==> config.mk <==
export PLATFORM = asap7
export DESIGN_NAME = stc0_egress_serializer
export DESIGN_NICKNAME = d
export VERILOG_FILES = /design/src/rtl/stc0_egress_pkg.sv /design/src/rtl/stc0_sync_fifo.sv /design/src/rtl/stc0_egress_serializer.sv
export SDC_FILE = /design/constraint.sdc
export NUM_CORES = 1
export LEC_CHECK = 0
export BUFFER_PORTS_ARGS = -buffer_cell BUFx2_ASAP7_75t_R
export CORE_ASPECT_RATIO = 1.25
export CORE_UTILIZATION = 31
export CORNER = BC
export DETAILED_ROUTE_END_ITERATION = 10
export GPL_ROUTABILITY_DRIVEN = 0
export PLACE_DENSITY = 0.51
export SLEW_MARGIN = 20
export SYNTH_ARGS = -nofsm -noshare
export SYNTH_HDL_FRONTEND = slang
export SYNTH_SLANG_ARGS = --single-unit
==> constraint.sdc <==
# times in ps, capacitances in fF
create_clock -name ClkIngress -period 735 [get_ports ClkIngress]
set_input_delay 147 -clock ClkIngress [delete_from_list [all_inputs] [get_ports ClkIngress]]
set_output_delay 147 -clock ClkIngress [all_outputs]
set_load 1 [all_outputs]
==> src/rtl/stc0_egress_pkg.sv <==
// Shared state encoding and byte helpers for the STC0 egress serializer.
// Build option STC0_EGRESS_CKSUM_EN appends an XOR check byte (state ST_CK) to every frame.
package stc0_egress_pkg;

    localparam int WORD_W = 32;
    localparam int BYTE_W = 8;
`ifdef STC0_EGRESS_CKSUM_EN
    localparam int FRAME_BYTES = 5;
`else
    localparam int FRAME_BYTES = 4;
`endif

    typedef enum logic [2:0] {
        ST_IDLE = 3'd0,
        ST_B0   = 3'd1,
        ST_B1   = 3'd2,
        ST_B2   = 3'd3,
        ST_B3   = 3'd4
`ifdef STC0_EGRESS_CKSUM_EN
        ,
        ST_CK   = 3'd5
`endif
    } ser_state_e;

`ifdef STC0_EGRESS_CKSUM_EN
    function automatic logic [BYTE_W-1:0] xor_fold(input logic [WORD_W-1:0] w);
        return w[31:24] ^ w[23:16] ^ w[15:8] ^ w[7:0];
    endfunction
`endif

    // Byte presented on the wire while the serializer sits in state st.
    function automatic logic [BYTE_W-1:0] frame_byte(input logic [WORD_W-1:0] w,
                                                     input ser_state_e      st);
        logic [BYTE_W-1:0] b;
        case (st)
            ST_B0:   b = w[31:24];
            ST_B1:   b = w[23:16];
            ST_B2:   b = w[15:8];
            ST_B3:   b = w[7:0];
`ifdef STC0_EGRESS_CKSUM_EN
            ST_CK:   b = xor_fold(w);
`endif
            default: b = 8'h00;
        endcase
        return b;
    endfunction

endpackage

==> src/rtl/stc0_sync_fifo.sv <==
// Single-clock word FIFO with registered occupancy and combinational head read.
// Writes at full and reads at empty are ignored so the pointers can never corrupt.
module stc0_sync_fifo
    import stc0_egress_pkg::*;
#(
    parameter int DW         = 32,
    parameter int DEPTH      = 8,
    parameter int DEPTH_LOG2 = 3
) (
    input  logic                  clk,
    input  logic                  rst_n,
    input  logic                  wr_en,
    input  logic [DW-1:0]         wr_data,
    input  logic                  rd_en,
    output logic [DW-1:0]         head,
    output logic [DEPTH_LOG2:0]   level,
    output logic [DEPTH_LOG2:0]   level_next,
    output logic                  full,
    output logic                  empty
);

    localparam int LW = DEPTH_LOG2 + 1;
    localparam int PW = DEPTH_LOG2;

    logic [DW-1:0] mem_r [DEPTH];
    logic [PW-1:0] wr_ptr_r;
    logic [PW-1:0] rd_ptr_r;
    logic [LW-1:0] level_r;
    logic [LW-1:0] level_next_s;
    logic          wr_ok_s;
    logic          rd_ok_s;

    assign full    = (level_r == LW'(DEPTH));
    assign empty   = (level_r == LW'(0));
    assign wr_ok_s = wr_en && !full;
    assign rd_ok_s = rd_en && !empty;

    // Occupancy update; a simultaneous push and pop cancel out.
    always_comb begin
        level_next_s = level_r;
        case ({wr_ok_s, rd_ok_s})
            2'b10:   level_next_s = level_r + LW'(1);
            2'b01:   level_next_s = level_r - LW'(1);
            default: level_next_s = level_r;
        endcase
    end

    // Pointer and occupancy registers; pointers wrap modulo DEPTH.
    always_ff @(posedge clk or negedge rst_n) begin
        if (!rst_n) begin
            wr_ptr_r <= PW'(0);
            rd_ptr_r <= PW'(0);
            level_r  <= LW'(0);
        end else begin
            if (wr_ok_s) begin
                wr_ptr_r <= wr_ptr_r + PW'(1);
            end else begin
                wr_ptr_r <= wr_ptr_r;
            end
            if (rd_ok_s) begin
                rd_ptr_r <= rd_ptr_r + PW'(1);
            end else begin
                rd_ptr_r <= rd_ptr_r;
            end
            level_r <= level_next_s;
        end
    end

    // Storage array; contents are only observed after being written.
    always_ff @(posedge clk) begin
        if (wr_ok_s) begin
            mem_r[wr_ptr_r] <= wr_data;
        end
    end

    assign head       = mem_r[rd_ptr_r];
    assign level      = level_r;
    assign level_next = level_next_s;

endmodule

==> src/rtl/stc0_egress_serializer.sv <==
// Buffers 32-bit egress words and serializes them MSB byte first onto Data/DataValid.
// Build option STC0_EGRESS_CKSUM_EN adds a fifth XOR check byte per word.
module stc0_egress_serializer
    import stc0_egress_pkg::*;
#(
    parameter int DEPTH       = 8,
    parameter int DEPTH_LOG2  = 3,
    parameter int READY_SLACK = 2
) (
    input  logic                  ClkIngress,
    input  logic                  ARstb,
    input  logic [31:0]           WriteData,
    input  logic                  WriteDataValid,
    output logic                  Ready,
    output logic [7:0]            Data,
    output logic                  DataValid,
    output logic [DEPTH_LOG2:0]   Level,
    output logic                  Overflow
);

    localparam int LW = DEPTH_LOG2 + 1;

    ser_state_e        state_r;
    ser_state_e        state_next_s;
    logic [WORD_W-1:0] word_r;
    logic [WORD_W-1:0] head_s;
    logic              push_s;
    logic              pop_s;
    logic              full_s;
    logic              empty_s;
    logic [LW-1:0]     level_s;
    logic [LW-1:0]     level_next_s;
    logic [LW-1:0]     free_next_s;
    logic [7:0]        data_r;
    logic              data_valid_r;
    logic              ready_r;
    logic              overflow_r;

    // Space is judged on the registered level only, so a same-cycle pop never admits a word.
    assign push_s      = WriteDataValid && !full_s;
    assign free_next_s = LW'(DEPTH) - level_next_s;

    stc0_sync_fifo #(
        .DW         (WORD_W),
        .DEPTH      (DEPTH),
        .DEPTH_LOG2 (DEPTH_LOG2)
    ) u_fifo (
        .clk        (ClkIngress),
        .rst_n      (ARstb),
        .wr_en      (push_s),
        .wr_data    (WriteData),
        .rd_en      (pop_s),
        .head       (head_s),
        .level      (level_s),
        .level_next (level_next_s),
        .full       (full_s),
        .empty      (empty_s)
    );

    // Next state and pop; a new word is loaded only when idle or at the end of a frame.
    always_comb begin
        state_next_s = state_r;
        pop_s        = 1'b0;
        case (state_r)
            ST_IDLE: begin
                if (!empty_s) begin
                    pop_s        = 1'b1;
                    state_next_s = ST_B0;
                end else begin
                    state_next_s = ST_IDLE;
                end
            end
            ST_B0: state_next_s = ST_B1;
            ST_B1: state_next_s = ST_B2;
            ST_B2: state_next_s = ST_B3;
`ifdef STC0_EGRESS_CKSUM_EN
            ST_B3: state_next_s = ST_CK;
            ST_CK: begin
`else
            ST_B3: begin
`endif
                if (!empty_s) begin
                    pop_s        = 1'b1;
                    state_next_s = ST_B0;
                end else begin
                    state_next_s = ST_IDLE;
                end
            end
            default: state_next_s = ST_IDLE;
        endcase
    end

    // Serializer state register.
    always_ff @(posedge ClkIngress or negedge ARstb) begin
        if (!ARstb) begin
            state_r <= ST_IDLE;
        end else begin
            state_r <= state_next_s;
        end
    end

    // Word latch, registered byte output, Ready and sticky Overflow.
    always_ff @(posedge ClkIngress or negedge ARstb) begin
        if (!ARstb) begin
            word_r       <= 32'h0000_0000;
            data_r       <= 8'h00;
            data_valid_r <= 1'b0;
            ready_r      <= 1'b0;
            overflow_r   <= 1'b0;
        end else begin
            if (pop_s) begin
                word_r <= head_s;
            end else begin
                word_r <= word_r;
            end
            if (state_r != ST_IDLE) begin
                data_r       <= frame_byte(word_r, state_r);
                data_valid_r <= 1'b1;
            end else begin
                data_r       <= data_r;
                data_valid_r <= 1'b0;
            end
            ready_r <= (free_next_s > LW'(READY_SLACK));
            if (WriteDataValid && full_s) begin
                overflow_r <= 1'b1;
            end else begin
                overflow_r <= overflow_r;
            end
        end
    end

    assign Data      = data_r;
    assign DataValid = data_valid_r;
    assign Ready     = ready_r;
    assign Level     = level_s;
    assign Overflow  = overflow_r;

endmodule
## Word-level counts from Yosys, hierarchy flattened

Memories as Yosys holds them, arrays and structs flattened. A register that Yosys moved wholly into a read port is not among the register bits.
Cells that the tools add are included.
Widths: inputs -> output; s select.

| storage, ports and cells | value |
|---|---|
| flip-flop bits (word level) | 24 |
| RAM bits | 256 |
| bits of input ports | 35 |
| output and inout bits | 15 |
| memories | 1 |

| operators by class | value |
|---|---|
| add/subtract/negate cells | 5 |
| magnitude comparators | 1 |
| eq/ne operators | 7 |
| multiplexer cells | 9 |
| reduce and logical (&&, ||, !) cells | 11 |

Memories:

| memory | depth | bits a word | rd ports | clocked after memory_dff | write ports | RTL line | text |
|---|---|---|---|---|---|---|---|
| u_fifo.mem_r | 8 | 32 | 1 | 1 | 1 | stc0_sync_fifo.sv:25 | `logic [DW-1:0] mem_r [DEPTH];` |

Operators with widths:

| operator | number |
|---|---|
| $pmux 8 s4 | 1 |
| $pmux 3 s4 | 1 |
| $pmux 4 s2 | 1 |
| $add 3x1->3 const B | 2 |
| $eq 3x2->1 const B | 2 |
| $mux 1 | 6 |
| $add 4x1->4 const B | 1 |
| $eq 4x4->1 const B | 1 |
| $gt 4x2->1 const B | 1 |
| $logic_and 1x1->1 | 4 |
| $logic_not 4->1 | 1 |
| $sub 4x1->4 const B | 1 |
| $sub 4x4->4 const A | 1 |
| $eq 3x1->1 const B | 1 |
| $eq 3x3->1 const B | 1 |
| $logic_not 1->1 | 3 |
| $logic_not 3->1 | 1 |
| $reduce_bool 3->1 | 1 |
| $eq 2x1->1 const B | 1 |
| $eq 2x2->1 const B | 1 |
| $reduce_or 2->1 | 1 |

## Logic depth before layout (Yosys ltp)

Gate-level depths: netlist (run 1).

| depth | value |
|---|---|
| word-level depth | 8 |
| mapped depth | 10 |

## Cells and area by module

A second synthesis (run 1) with hierarchy kept.

| second synthesis, totals | value |
|---|---|
| cells, all modules | 1673 |
| area, all modules | 218.933 um2 |

By module, submodules not included:

| module | times used | cells each | area each (um2) | sequential area each (um2) |
|---|---|---|---|---|
| stc0_sync_fifo | 1 | 1462 | 186.988 | 78.440 |
| stc0_egress_serializer | 1 | 211 | 31.945 | 17.438 |

## Least setup slack after synthesis (run 1)

Ideal clock, no wire load.

| timing path | value |
|---|---|
| path kind | input to register |
| from | input port WriteDataValid |
| to | register ready_r, in the netlist Ready |
| library setup time | 15.1 ps |
| data arrival time | 317.0 ps |
| setup slack | 403.0 ps |
| stages on the path | 9 |
| path buffers | 0 |
| cells stage by stage | INVx1 > AO21x1 > AND2x2 > FAx1 > OR2x2 > OA33x2 > XNOR2x1 > OA211x2 > NOR2x2 |

| on the way | value |
|---|---|
| cells in the longest elaborated chain, start to end | 6 |
| elaborated cells between the ends (all ways) | 7 |
| those cells by class | 1 x add/sub; 1 x order compare; 2 x eq/ne; 1 x mux; 2 x reduce/logical |

Ends and longest elaborated chain:

| what | RTL line | text |
|---|---|---|
| start, declared | stc0_egress_serializer.sv:13 | `input logic WriteDataValid,` |
| $logic_and 1x1->1 * | stc0_egress_serializer.sv:40 | `assign push_s = WriteDataValid && !full_s;` |
| $logic_and 1x1->1 * | stc0_sync_fifo.sv:35 | `assign wr_ok_s = wr_en && !full;` |
| $eq 2x1->1 or $eq 2x2->1 (tied branches) | stc0_sync_fifo.sv:41 | `case ({wr_ok_s, rd_ok_s})` |
| $pmux 4 s2 * | stc0_sync_fifo.sv:41 |  |
| net level_next_s[2] | stc0_egress_serializer.sv:32 | `logic [LW-1:0] level_next_s;` |
| $sub 4x4->4 * | stc0_egress_serializer.sv:41 | `assign free_next_s = LW'(DEPTH) - level_next_s;` |
| $gt 4x2->1 * | stc0_egress_serializer.sv:123 | `ready_r <= (free_next_s > LW'(READY_SLACK));` |
| end signal, assigned | stc0_egress_serializer.sv:123 |  |
| end, declared | stc0_egress_serializer.sv:36 | `logic ready_r;` |

Mark *: on every way through the listed nets, which the timed path passes. The rest lies on a longest branch.
A chain may end at the register's enable or synchronous reset.

## Final worst setup path (run 1)

| timing path | value |
|---|---|
| from | input port WriteDataValid |
| to | memory u_fifo.mem_r[1][13] |

| on the way | value |
|---|---|
| cells in the longest elaborated chain, start to end | 4 |

Ends and longest elaborated chain:

| what | RTL line | text |
|---|---|---|
| $logic_and 1x1->1 | stc0_egress_serializer.sv:40 |  |
| $logic_and 1x1->1 | stc0_sync_fifo.sv:35 |  |
| $mux 1 | stc0_sync_fifo.sv:71 | `if (wr_ok_s) begin` |
| $mux 1 (not written as such) | stc0_sync_fifo.sv:72 | `mem_r[wr_ptr_r] <= wr_data;` |
| end, declared | stc0_sync_fifo.sv:25 |  |

Every way passes these cells.

==> impl_metrics.yaml, run 1 <==
finish:
  final_layout_size_suffix_gt1_share_pct: 29.8
  nFillCells: 3133
  area_growth_syn_to_layout_pct: 4.66
  final_util_pct: 32.8
  antenna_cells: 0
  stdcell_area_um2: 220
  nets: 1644
synth:
  async_reset_ff_share_pct: 17.9
  ys_ff_latch: 312
  yosys_warnings: 1
  ys.flop_type: "DFFHQNx1"
  synth.cell_area_um2: 210
  ys_types: 36
  ys_seq_area_share_pct: 45.6
  synth_cells: 1589
  syn_avg_cell_area_um2: 0.132
die:
  die-area_um2: 788
  die_h_um: 31.1
  die_w_um: 25.3
  boundaryPins: 50
  rows: 107
  core-area_um2: 672
  start_util_pct: 31.3
place:
  dp_slack_ps: 324
  hpwlAfterDp_um: 2450
  place_area_um2: 213
  port_buffers: 49
route:
  post_drt_wl_per_cell_um: 2.33
  wirelength_um: 4280
  initialDrtViolationCount: 224
  drc: 0
  first_pass_iters: 4
  via_per_inst: 7.10
  num_vias: 13000
  ant_nets: 0
global_routing:
  grtUsageTotal_pct: 6.48
  grt.overflow.total: 0
  grt_pass1_vias: 11800
  grt_pass1_wl_um: 6550
  grt_max_degree: 115
hold_path:
  hold_class: "register to register"
power_and_ir_drop:
  p_comb_share_pct: 46.2
  pwr-share-clk_pct: 13.4
  p_switching_mw: 1.26
  p_int_mw: 2.46
  sw_frac_of_total_pct: 33.8
  power_density_nw_per_um2: 16900
  cellLeakagePower_nw: 126
  power_frac_seq_pct: 40.4
  peakVddDrop_mv: 5.02
timing:
  setup_tns_ps: 0
  finalMaxSlewViolations: 0
  setup_ws_ps: 389
  setup_violations: 0
  maxSlewHeadroom_pct: 24.8
  finalClockSkew_ps: 6.98
  min_period_ps: 346
  tightest_slew_ps: 241
  finalHoldViolCount: 0
  clock.fmax_mhz: 2890
  period_share_pct: 47.1
  rsz0062_at_grt: "false"
clock_tree:
  cts_sinks: 312
  htree_levels: 1
  ctsRootBufferMaster: "BUFx8"
  postCtsHoldBufs: 0
  ctsResizeCount: 0
  cts_buffers: 18
  cts_tree: "done"
  post-cts-setup-buffers: 0
  cts.reportedPaths.clkPinSlew_ps: 13
  clkLatencyLatePin_ps: 68
  clockBufferDepth: 3
worst_setup_path:
  start_kind: "input port"
  crit_arrival_ps: 407
  crit_required_ps: 796
  path_max_fanout: 39
  endpoint_kind: "register"
  path_class: "input port to register"
status:
  outcome: "finished clean"
run:
  cap_violations: 0
-- kinds of logic after synthesis --
logic type	count (synthesis)	synth area share [%]
fa+ha+maj	1	0.0970
xor+xnor	10	0.769
buf+inv	274	8.47
simple gates	470	19.8
compound gates	521	25.3
flops	312	45.6
other cells	1	0.0208
-- critical path, cell delays in order --
cell     delay (ps)
BUFx2            11
INVx1            12
AOI21x1          31
AND2x4           23
AND3x2           70
BUFx3            50
NOR2x1           13
AO21x2           19
-- placed cells by master, fill, tap and decap left out, types with 53 or more instances in the layout --
cell / synthesis / layout
DFFASRHQNx1: 56 / 56
OA211x2: 130 / 130
AND2x2: 80 / 80
AO21x1: 193 / 193
INVx1: 157 / 157
NAND2x1: 133 / 133
TIEHIx1: 1 / 56
OA21x2: 73 / 73
NOR2x1: 191 / 191
DFFHQNx1: 256 / 256
AO21x2: 79 / 79
BUFx2: 75 / 53
-- state kept, by name (all words and copies together), names as in the netlist --
name and cells:
Ready 1, DataValid 1, state_r 3, u_fifo.level 4, Overflow 1, u_fifo.wr_ptr_r 3, u_fifo.mem_r 256, Data 8
u_fifo.rd_ptr_r 3, word_r 32
-- cell usage after synthesis (3+ instances only) --
cell type,count,share of area (%)
NAND2x1,133,5.5
OA21x2,73,3.5
XNOR2x2,9,0.69
DFFHQNx1,256,35
INVx1,157,3.3
DFFASRHQNx1,56,10
AO21x1,193,8.0
OR3x1,42,1.7
AND2x2,80,3.3
BUFx3,28,1.2
BUFx2,75,2.6
OR5x1,3,0.17
AO21x2,79,3.8
AND3x1,7,0.29
NOR2x1,191,7.9
AND4x2,4,0.22
BUFx12f,10,1.2
AOI211x1,4,0.33
OAI21x1,35,1.9
OA211x2,130,7.2
-- area by class of cell --
type | count | area, um^2 | area share [%]
Sequential cell | 312 | 95.9 | 43.5
Tap cell | 214 | 6.24 | 2.83
Tie cell | 56 | 2.45 | 1.11
Clock inverter | 4 | 0.365 | 0.165
Timing Repair Buffer | 59 | 4.62 | 2.10
Inverter | 159 | 6.98 | 3.17
Clock buffer | 28 | 6.97 | 3.16
Multi-Input combinational cell | 1002 | 96.8 | 43.9
-- layer usage --
layer	wire length [um]	part of all wire (%)	GRT usage (%)	vias to the layer above
M7	0	0	0	-
M6	0	0	0	0
M5	58	1.4	0.952	0
M4	246	5.7	1.40	43
M3	2060	48	13.2	393
M2	1920	45	15.9	7378
M1	-	-	-	5214
-- power groups by stage --
stage / sequential (mW) / combinational [mW] / clock (mW)
floorplan: 1.49 / 1.59 / 0
detailed placement: 1.53 / 1.71 / 0
global route: 1.52 / 1.81 / 0.525
global placement: 1.53 / 1.70 / 0
CTS: 1.51 / 1.72 / 0.508
finish: 1.50 / 1.72 / 0.498
-- per-stage QoR --
stage               power, mW  instances  hold WS [ps]
floorplan                3.08       1644          36.2
global placement         3.23       1802          38.0
detailed placement       3.24       1802          38.1
CTS                      3.73       1834          38.5
global route             3.86       1834          39.1
finish                   3.72       1834          38.2
-- final timing paths --
kind / slack [ps] / startpoint / end / cells after the start
worst max register to register: 421 / u_fifo.level[0]$_DFF_PN0_ / u_fifo.mem_r[1][13]$_DFFE_PP_ / 7
worst max-delay path: 389 / WriteDataValid / u_fifo.mem_r[1][13]$_DFFE_PP_ / 8
max in group asynchronous: 572 / ARstb / word_r[10]$_DFFE_PN0P_ / 1
min in group asynchronous: 118 / ARstb / Data[5]$_DFFE_PN0P_ / 1
worst min register to register: 38 / word_r[1]$_DFFE_PN0P_ / word_r[1]$_DFFE_PN0P_ / 1
worst min-delay path: 38 / word_r[1]$_DFFE_PN0P_ / word_r[1]$_DFFE_PN0P_ / 1
Note: power is estimated with default switching activity, not from simulation.
==> run 2: changes to the inputs <==
- ABC_AREA: not set -> 1
- PLACE_DENSITY: 0.51 -> 0.52
- clock period: 735 -> 310 ps (I/O delays scaled with it)
==> run 2 against run 1 <==
Worst setup slack got worse by 360 ps. Sequential cell count did not move. Combinational power is 140% higher. Clock-buffer cell count fell by 1. Sequential share of layout area is 0.61 points higher. Non-clock buffer count rose by 27. Critical endpoint is now Ready$_DFF_PN0_. Largest cell class unchanged. Largest power group unchanged. Highest routed layer unchanged.
==> impl_metrics.yaml, run 2 <==
power_and_ir_drop:
  p_switching_mw: 2.96
  cellLeakagePower_nw: 123
  sw_frac_of_total_pct: 34.5
  peakVddDrop_mv: 8.34
  p_comb_share_pct: 47.4
  pwr-share-clk_pct: 13.2
  power_density_nw_per_um2: 39500
  power_frac_seq_pct: 39.4
  p_int_mw: 5.63
  p_total_mw: 8.59
worst_setup_path:
  endpoint_kind: "register"
  crit_required_ps: 360
  path_max_fanout: 5
  path_class: "register to register"
  start_kind: "register"
  crit_arrival_ps: 329
hold_path:
  hold_class: "input port to register"
finish:
  nFillCells: 2996
  largest_register_ff_count: 256
  area_growth_syn_to_layout_pct: 6.35
  final_layout_size_suffix_gt1_share_pct: 29.6
  final-seq-area_um2: 95.9
  top_register: "u_fifo.mem_r"
  multiInputGateArea_um2: 96.0
  nets: 1549
  layout_commonest_cell: "AO21x1"
  antenna_cells: 0
  mostFrequentLayoutCells: "291 x AO21x1, 267 x NAND2x1, 257 x OA21x2, 256 x DFFHQNx1"
clock_tree:
  clkLatencyLatePin_ps: 70
  htree_levels: 1
  clockBufferDepth: 3
  cts_buffers: 18
  ctsResizeCount: 0
  postCtsHoldBufs: 0
  ctsRootBufferMaster: "BUFx8"
  cts_sinks: 312
  cts.reportedPaths.clkPinSlew_ps: 22
  cts_tree: "done"
  post-cts-setup-buffers: 0
timing:
  rsz0062_at_grt: "false"
  maxSlewHeadroom_pct: 54.2
  period_share_pct: 89.8
  setup_violations: 0
  tightest_slew_ps: 147
  finalClockSkew_ps: 9.13
  finalHoldViolCount: 0
  whs_ps: 4.47
  clock.fmax_mhz: 3590
  finalMaxSlewViolations: 0
  setup_tns_ps: 0
  min_period_ps: 278
die:
  rows: 105
  die_w_um: 25.0
  boundaryPins: 50
  core-area_um2: 649
  die_h_um: 30.7
  die-area_um2: 766
  start_util_pct: 31.5
route:
  num_vias: 13100
  post_drt_wl_per_cell_um: 2.60
  initialDrtViolationCount: 173
  via_per_inst: 7.54
  first_pass_iters: 4
  drc: 0
  ant_nets: 0
  wirelength_um: 4510
synth:
  ys_seq_area_share_pct: 46.9
  ys_ff_latch: 312
  ys.flop_type: "DFFHQNx1"
  yosys.area.top_type: "DFFHQNx1"
  async_reset_ff_share_pct: 17.9
  syn_avg_cell_area_um2: 0.140
  synth_area_leaders: "DFFHQNx1 37%, OA21x2 13%, AO21x1 12%, NAND2x1 11%, DFFASRHQNx1 10%"
  ys_top_cells_by_count: "291 x AO21x1, 267 x NAND2x1, 257 x OA21x2"
  ys_types: 31
  yosys_warnings: 1
  synth_top_area_share_pct: 36.6
  post-synth-top-count-cell: "AO21x1"
  synth_cells: 1460
  synth.cell_area_um2: 204
status:
  outcome: "finished clean"
run:
  cap_violations: 0
global_routing:
  grt_max_degree: 65
  grtUsageTotal_pct: 7.00
  grt_pass1_vias: 11600
  grt_pass1_wl_um: 6770
  grt.overflow.total: 0
place:
  port_buffers: 49
  hpwlAfterDp_um: 2790
-- run 2: cell count changes in the layout (fill, tap and decap cells not counted), moves of 42 or more --
cell / change
AO21x1: +98
AO21x2: -79
INVx1: -119
NAND2x1: +134
NOR2x1: -177
OA211x2: -127
OA21x2: +184
OR3x1: -42
-- run 2: cell type report --
type | instances | area share (%)
multi-input combinational | 998 | 44.2
sequential | 312 | 44.1
timing repair buffer | 86 | 3.54
clock buffer | 27 | 2.99
tap | 210 | 2.82
tie | 56 | 1.13
inverter | 41 | 0.873
clock inverter | 5 | 0.295
-- run 2: path summary, 6_finish.rpt --
kind | endpoint | slack [ps] | cells past startpoint | start
max in group asynchronous | word_r[5]$_DFFE_PN0P_ | 226 | 2 | ARstb
worst max-delay path | Ready$_DFF_PN0_ | 32 | 11 | u_fifo.level[0]$_DFF_PN0_
worst min register to register | word_r[30]$_DFFE_PN0P_ | 39 | 1 | word_r[30]$_DFFE_PN0P_
worst min-delay path | Overflow$_DFFE_PN0P_ | 4 | 2 | WriteDataValid
min in group asynchronous | u_fifo.level[1]$_DFF_PN0_ | 13 | 1 | ARstb
worst max register to register | Ready$_DFF_PN0_ | 32 | 11 | u_fifo.level[0]$_DFF_PN0_
-- run 2: power groups by stage --
| stage | logic (mW) | registers [mW] | clock network (mW) |
|---|---|---|---|
| 2_1_floorplan | 3.72 | 3.35 | 0 |
| 3_3_place_gp | 4.07 | 3.43 | 0 |
| 3_5_place_dp | 4.08 | 3.43 | 0 |
| 4_1_cts | 4.09 | 3.38 | 1.16 |
| 5_1_grt | 4.27 | 3.42 | 1.19 |
| 6_report | 4.07 | 3.38 | 1.13 |
-- run 2: per-stage QoR --
stage          instance area, um^2  instances  util, %  setup WS, ps
2_1_floorplan                  207       1515        -          52.4
3_3_place_gp                   210       1703     32.4          45.5
3_5_place_dp                   210       1703     32.4          43.3
4_1_cts                        217       1735     33.5          38.0
5_1_grt                        217       1735     33.5          28.2
6_report                       217       1735     33.5          31.6
-- run 2: critical path, cell delays in order (launching register included) --
cell and delay (ps):
DFFASRHQNx1 59, INVx1 31, NOR2x1 13, AOI21x1 20
NOR2x1 19, FAx1 26, INVx1 13, NAND3x1 16
NAND2x1 12, XOR2x2 28, OAI21x1 10, NAND2x1 10
-- run 2: per-layer routing --
metal  part of all wire, %  routed length [um]  track usage (%)
M2                      43                1940             17.3
M3                      48                2160             14.0
M4                     6.9                 310             1.46
M5                     2.1                  97             1.33
M6                       0                   0                0
M7                       0                   0                0
-- run 2: cells by family (layout without fill, tap and decap cells) --
kind of cell,after synthesis,after routing,synth area share [%]
other cells,1,56,0.0214
compound gates,603,603,29.1
buf+inv,149,159,6.03
fa+ha+maj,1,1,0.0999
simple gates,381,381,16.8
xor+xnor,13,13,1.02
flops,312,312,46.9
==> run 3: changes to the inputs <==
- clock period: 310 -> 225 ps (I/O delays scaled with it)
==> run 3 against run 2 <==
The flow now finishes with violations (setup timing). Combinational power grew 54%. First-iteration DRC count grew 2.9%. Clock power grew 32%. Clock-buffer cell count shrank 6. Fmax grew 19%. Cell area grew 9.2%. Largest power group unchanged. Die area is the same. Critical path type unchanged. Global-route usage grew 0.082 points. Cell count grew 7.4%. Largest cell class unchanged. Power grew 45%.
==> impl_metrics.yaml, run 3 (synthesis gave the netlist of run 2 again) <==
clock_tree:
  htree_levels: 1
  cts_sinks: 312
  clockBufferDepth: 3
  cts_buffers: 17
  cts.reportedPaths.clkPinSlew_ps: 16
  ctsRootBufferMaster: "BUFx8"
  cts_tree: "done"
  clkLatencyLatePin_ps: 68
hold_path:
  hold_class: "input port to register"
  holdPathEnd: "u_fifo.mem_r[5][21]$_DFFE_PP_"
  hp-start: "WriteData[21]"
  whs_path_depth: 2
finish:
  antenna_cells: 0
  mostFrequentLayoutCells: "291 x AO21x1, 257 x OA21x2, 256 x DFFHQNx1, 211 x NAND2x1, 84 x BUFx2"
  top_register: "u_fifo.mem_r"
  multiInputGateArea_um2: 99.3
  nFillCells: 2979
  final-seq-area_um2: 95.9
  largest_register_ff_count: 256
  area_growth_syn_to_layout_pct: 16.2
  nets: 1682
  layout.cells.non_filler: 1864
  layout_commonest_cell: "AO21x1"
  final_layout_size_suffix_gt1_share_pct: 38.6
  final_util_pct: 36.6
timing:
  min_period_ps: 235
  setup_tns_ps: -154
  tightest_slew_ps: 105
  period_share_pct: 104
  rsz0062_at_grt: "true"
  finalMaxSlewViolations: 0
  setup_violations: 48
  finalHoldViolCount: 0
  clock.fmax_mhz: 4260
  maxSlewHeadroom_pct: 67.3
  finalClockSkew_ps: 6.94
  setup_ws_ps: -9.81
global_routing:
  grt.overflow.total: 0
  grt_pass1_vias: 12200
  grt_pass1_wl_um: 6920
  grt_max_degree: 50
  grtUsageTotal_pct: 7.08
power_and_ir_drop:
  p_total_mw: 12.4
  p_comb_share_pct: 50.4
  p_switching_mw: 4.32
  p_int_mw: 8.13
  power_frac_seq_pct: 37.6
  peakVddDrop_mv: 12.9
  pwr-share-clk_pct: 12.0
  power_density_nw_per_um2: 52500
  cellLeakagePower_nw: 154
  sw_frac_of_total_pct: 34.7
place:
  placedCellCount: 1749
  port_buffers: 49
  hpwlAfterDp_um: 2970
status:
  outcome: "finished with violations"
  violations: "setup timing"
worst_setup_path:
  slowest_stage: "DFFASRHQNx1"
  crit_chain: "NAND2x2 -> OAI21x1 -> BUFx3 -> OR4x2 -> BUFx6f -> BUFx3 -> BUFx3 -> NAND2x1 -> OA21x2"
  rrSetupSlack_ps: -10
  path_max_fanout: 5
  start_kind: "register"
  max_stage_delay_ps: 52
  crit_required_ps: 283
  crit_path_frequent_cell: "BUFx3"
  reg2regPathDepth: 9
  crit_arrival_ps: 293
  endpoint_kind: "register"
  r2r-start: "u_fifo.level[2]$_DFF_PN0_"
  timing.rr.end: "u_fifo.mem_r[3][10]$_DFFE_PP_"
  path_class: "register to register"
route:
  drc: 0
  num_vias: 13700
  initialDrtViolationCount: 178
  first_pass_iters: 2
  via_per_inst: 7.33
  ant_nets: 0
  wirelength_um: 4890
  post_drt_wl_per_cell_um: 2.63
die:
  rows: 105
  boundaryPins: 50
  die-area_um2: 766
  die_h_um: 30.7
  die_w_um: 25.0
  start_util_pct: 31.5
  core-area_um2: 649
run:
  cap_violations: 0
[run 3: cell count changes in the layout (fill, tap and decap cells not counted), sizes merged]
cell,delta
INV,+1
BUF,+128
[run 3: through the flow]
step,setup slack [ps],hold slack [ps],cell area (um^2)
floorplan,-20.9,28.1,208
global placement,-3.65,38.9,215
detailed placement,-5.67,38.8,215
CTS,-0.0884,0.0216,224
global route,-16.5,0.734,237
finish,-9.81,3.85,237
[run 3: layout make-up]
cell class / count / area share [%]
Tie cell: 56 / 1.03
Tap cell: 210 / 2.58
Clock buffer: 21 / 2.41
Clock inverter: 6 / 0.326
Sequential cell: 312 / 40.4
Timing Repair Buffer: 220 / 10.6
Inverter: 41 / 0.805
Multi-Input combinational cell: 998 / 41.8
[run 3: routing by layer]
metal | wire length, um | track usage [%] | share of wire, %
M7 | 0 | 0 | 0
M6 | 0 | 0 | 0
M2 | 2030 | 17.1 | 41
M3 | 2540 | 15.1 | 52
M4 | 273 | 1.06 | 5.6
M5 | 59 | 1.01 | 1.2
[run 3: critical path, delay by kind of cell (launching register included)]
family / cells / cell delay, ps
buffers and inverters: 4 / 69
and+or+nand+nor: 3 / 62
DFF: 1 / 52
AOI/OAI and AO/OA: 2 / 37
[run 3: how the worst max path moves through the flow]
stage,start,to,slack (ps),cells after the start
2_1_floorplan,u_fifo.level[0]$_DFF_PN0_,Ready$_DFF_PN0_,-21,11
3_3_place_gp,u_fifo.level[3]$_DFF_PN0_,Ready$_DFF_PN0_,-4,10
6_report,u_fifo.level[2]$_DFF_PN0_,u_fifo.mem_r[3][10]$_DFFE_PP_,-10,9
4_1_cts,u_fifo.level[1]$_DFF_PN0_,Ready$_DFF_PN0_,-0.09,10
3_5_place_dp,u_fifo.level[3]$_DFF_PN0_,Ready$_DFF_PN0_,-6,10
5_1_grt,u_fifo.level[0]$_DFF_PN0_,u_fifo.mem_r[3][10]$_DFFE_PP_,-16,10
[run 3: power groups by stage]
| stage | logic [mW] | registers, mW | clock network, mW |
|---|---|---|---|
| floorplan | 5.19 | 4.62 | 0 |
| global placement | 5.83 | 4.70 | 0 |
| detailed placement | 5.85 | 4.70 | 0 |
| CTS | 5.90 | 4.62 | 1.51 |
| global route | 6.55 | 4.73 | 1.56 |
| finish | 6.28 | 4.68 | 1.49 |
[run 3: what timing repair did]
item	in CTS	in global routing
setup buffers	1	34
cloned	0	19
pin swaps	7	15
resized for setup	1	135
hold endpoints to repair	218	3
endpoints found under the setup margin	4	226
hold buffers	33	2
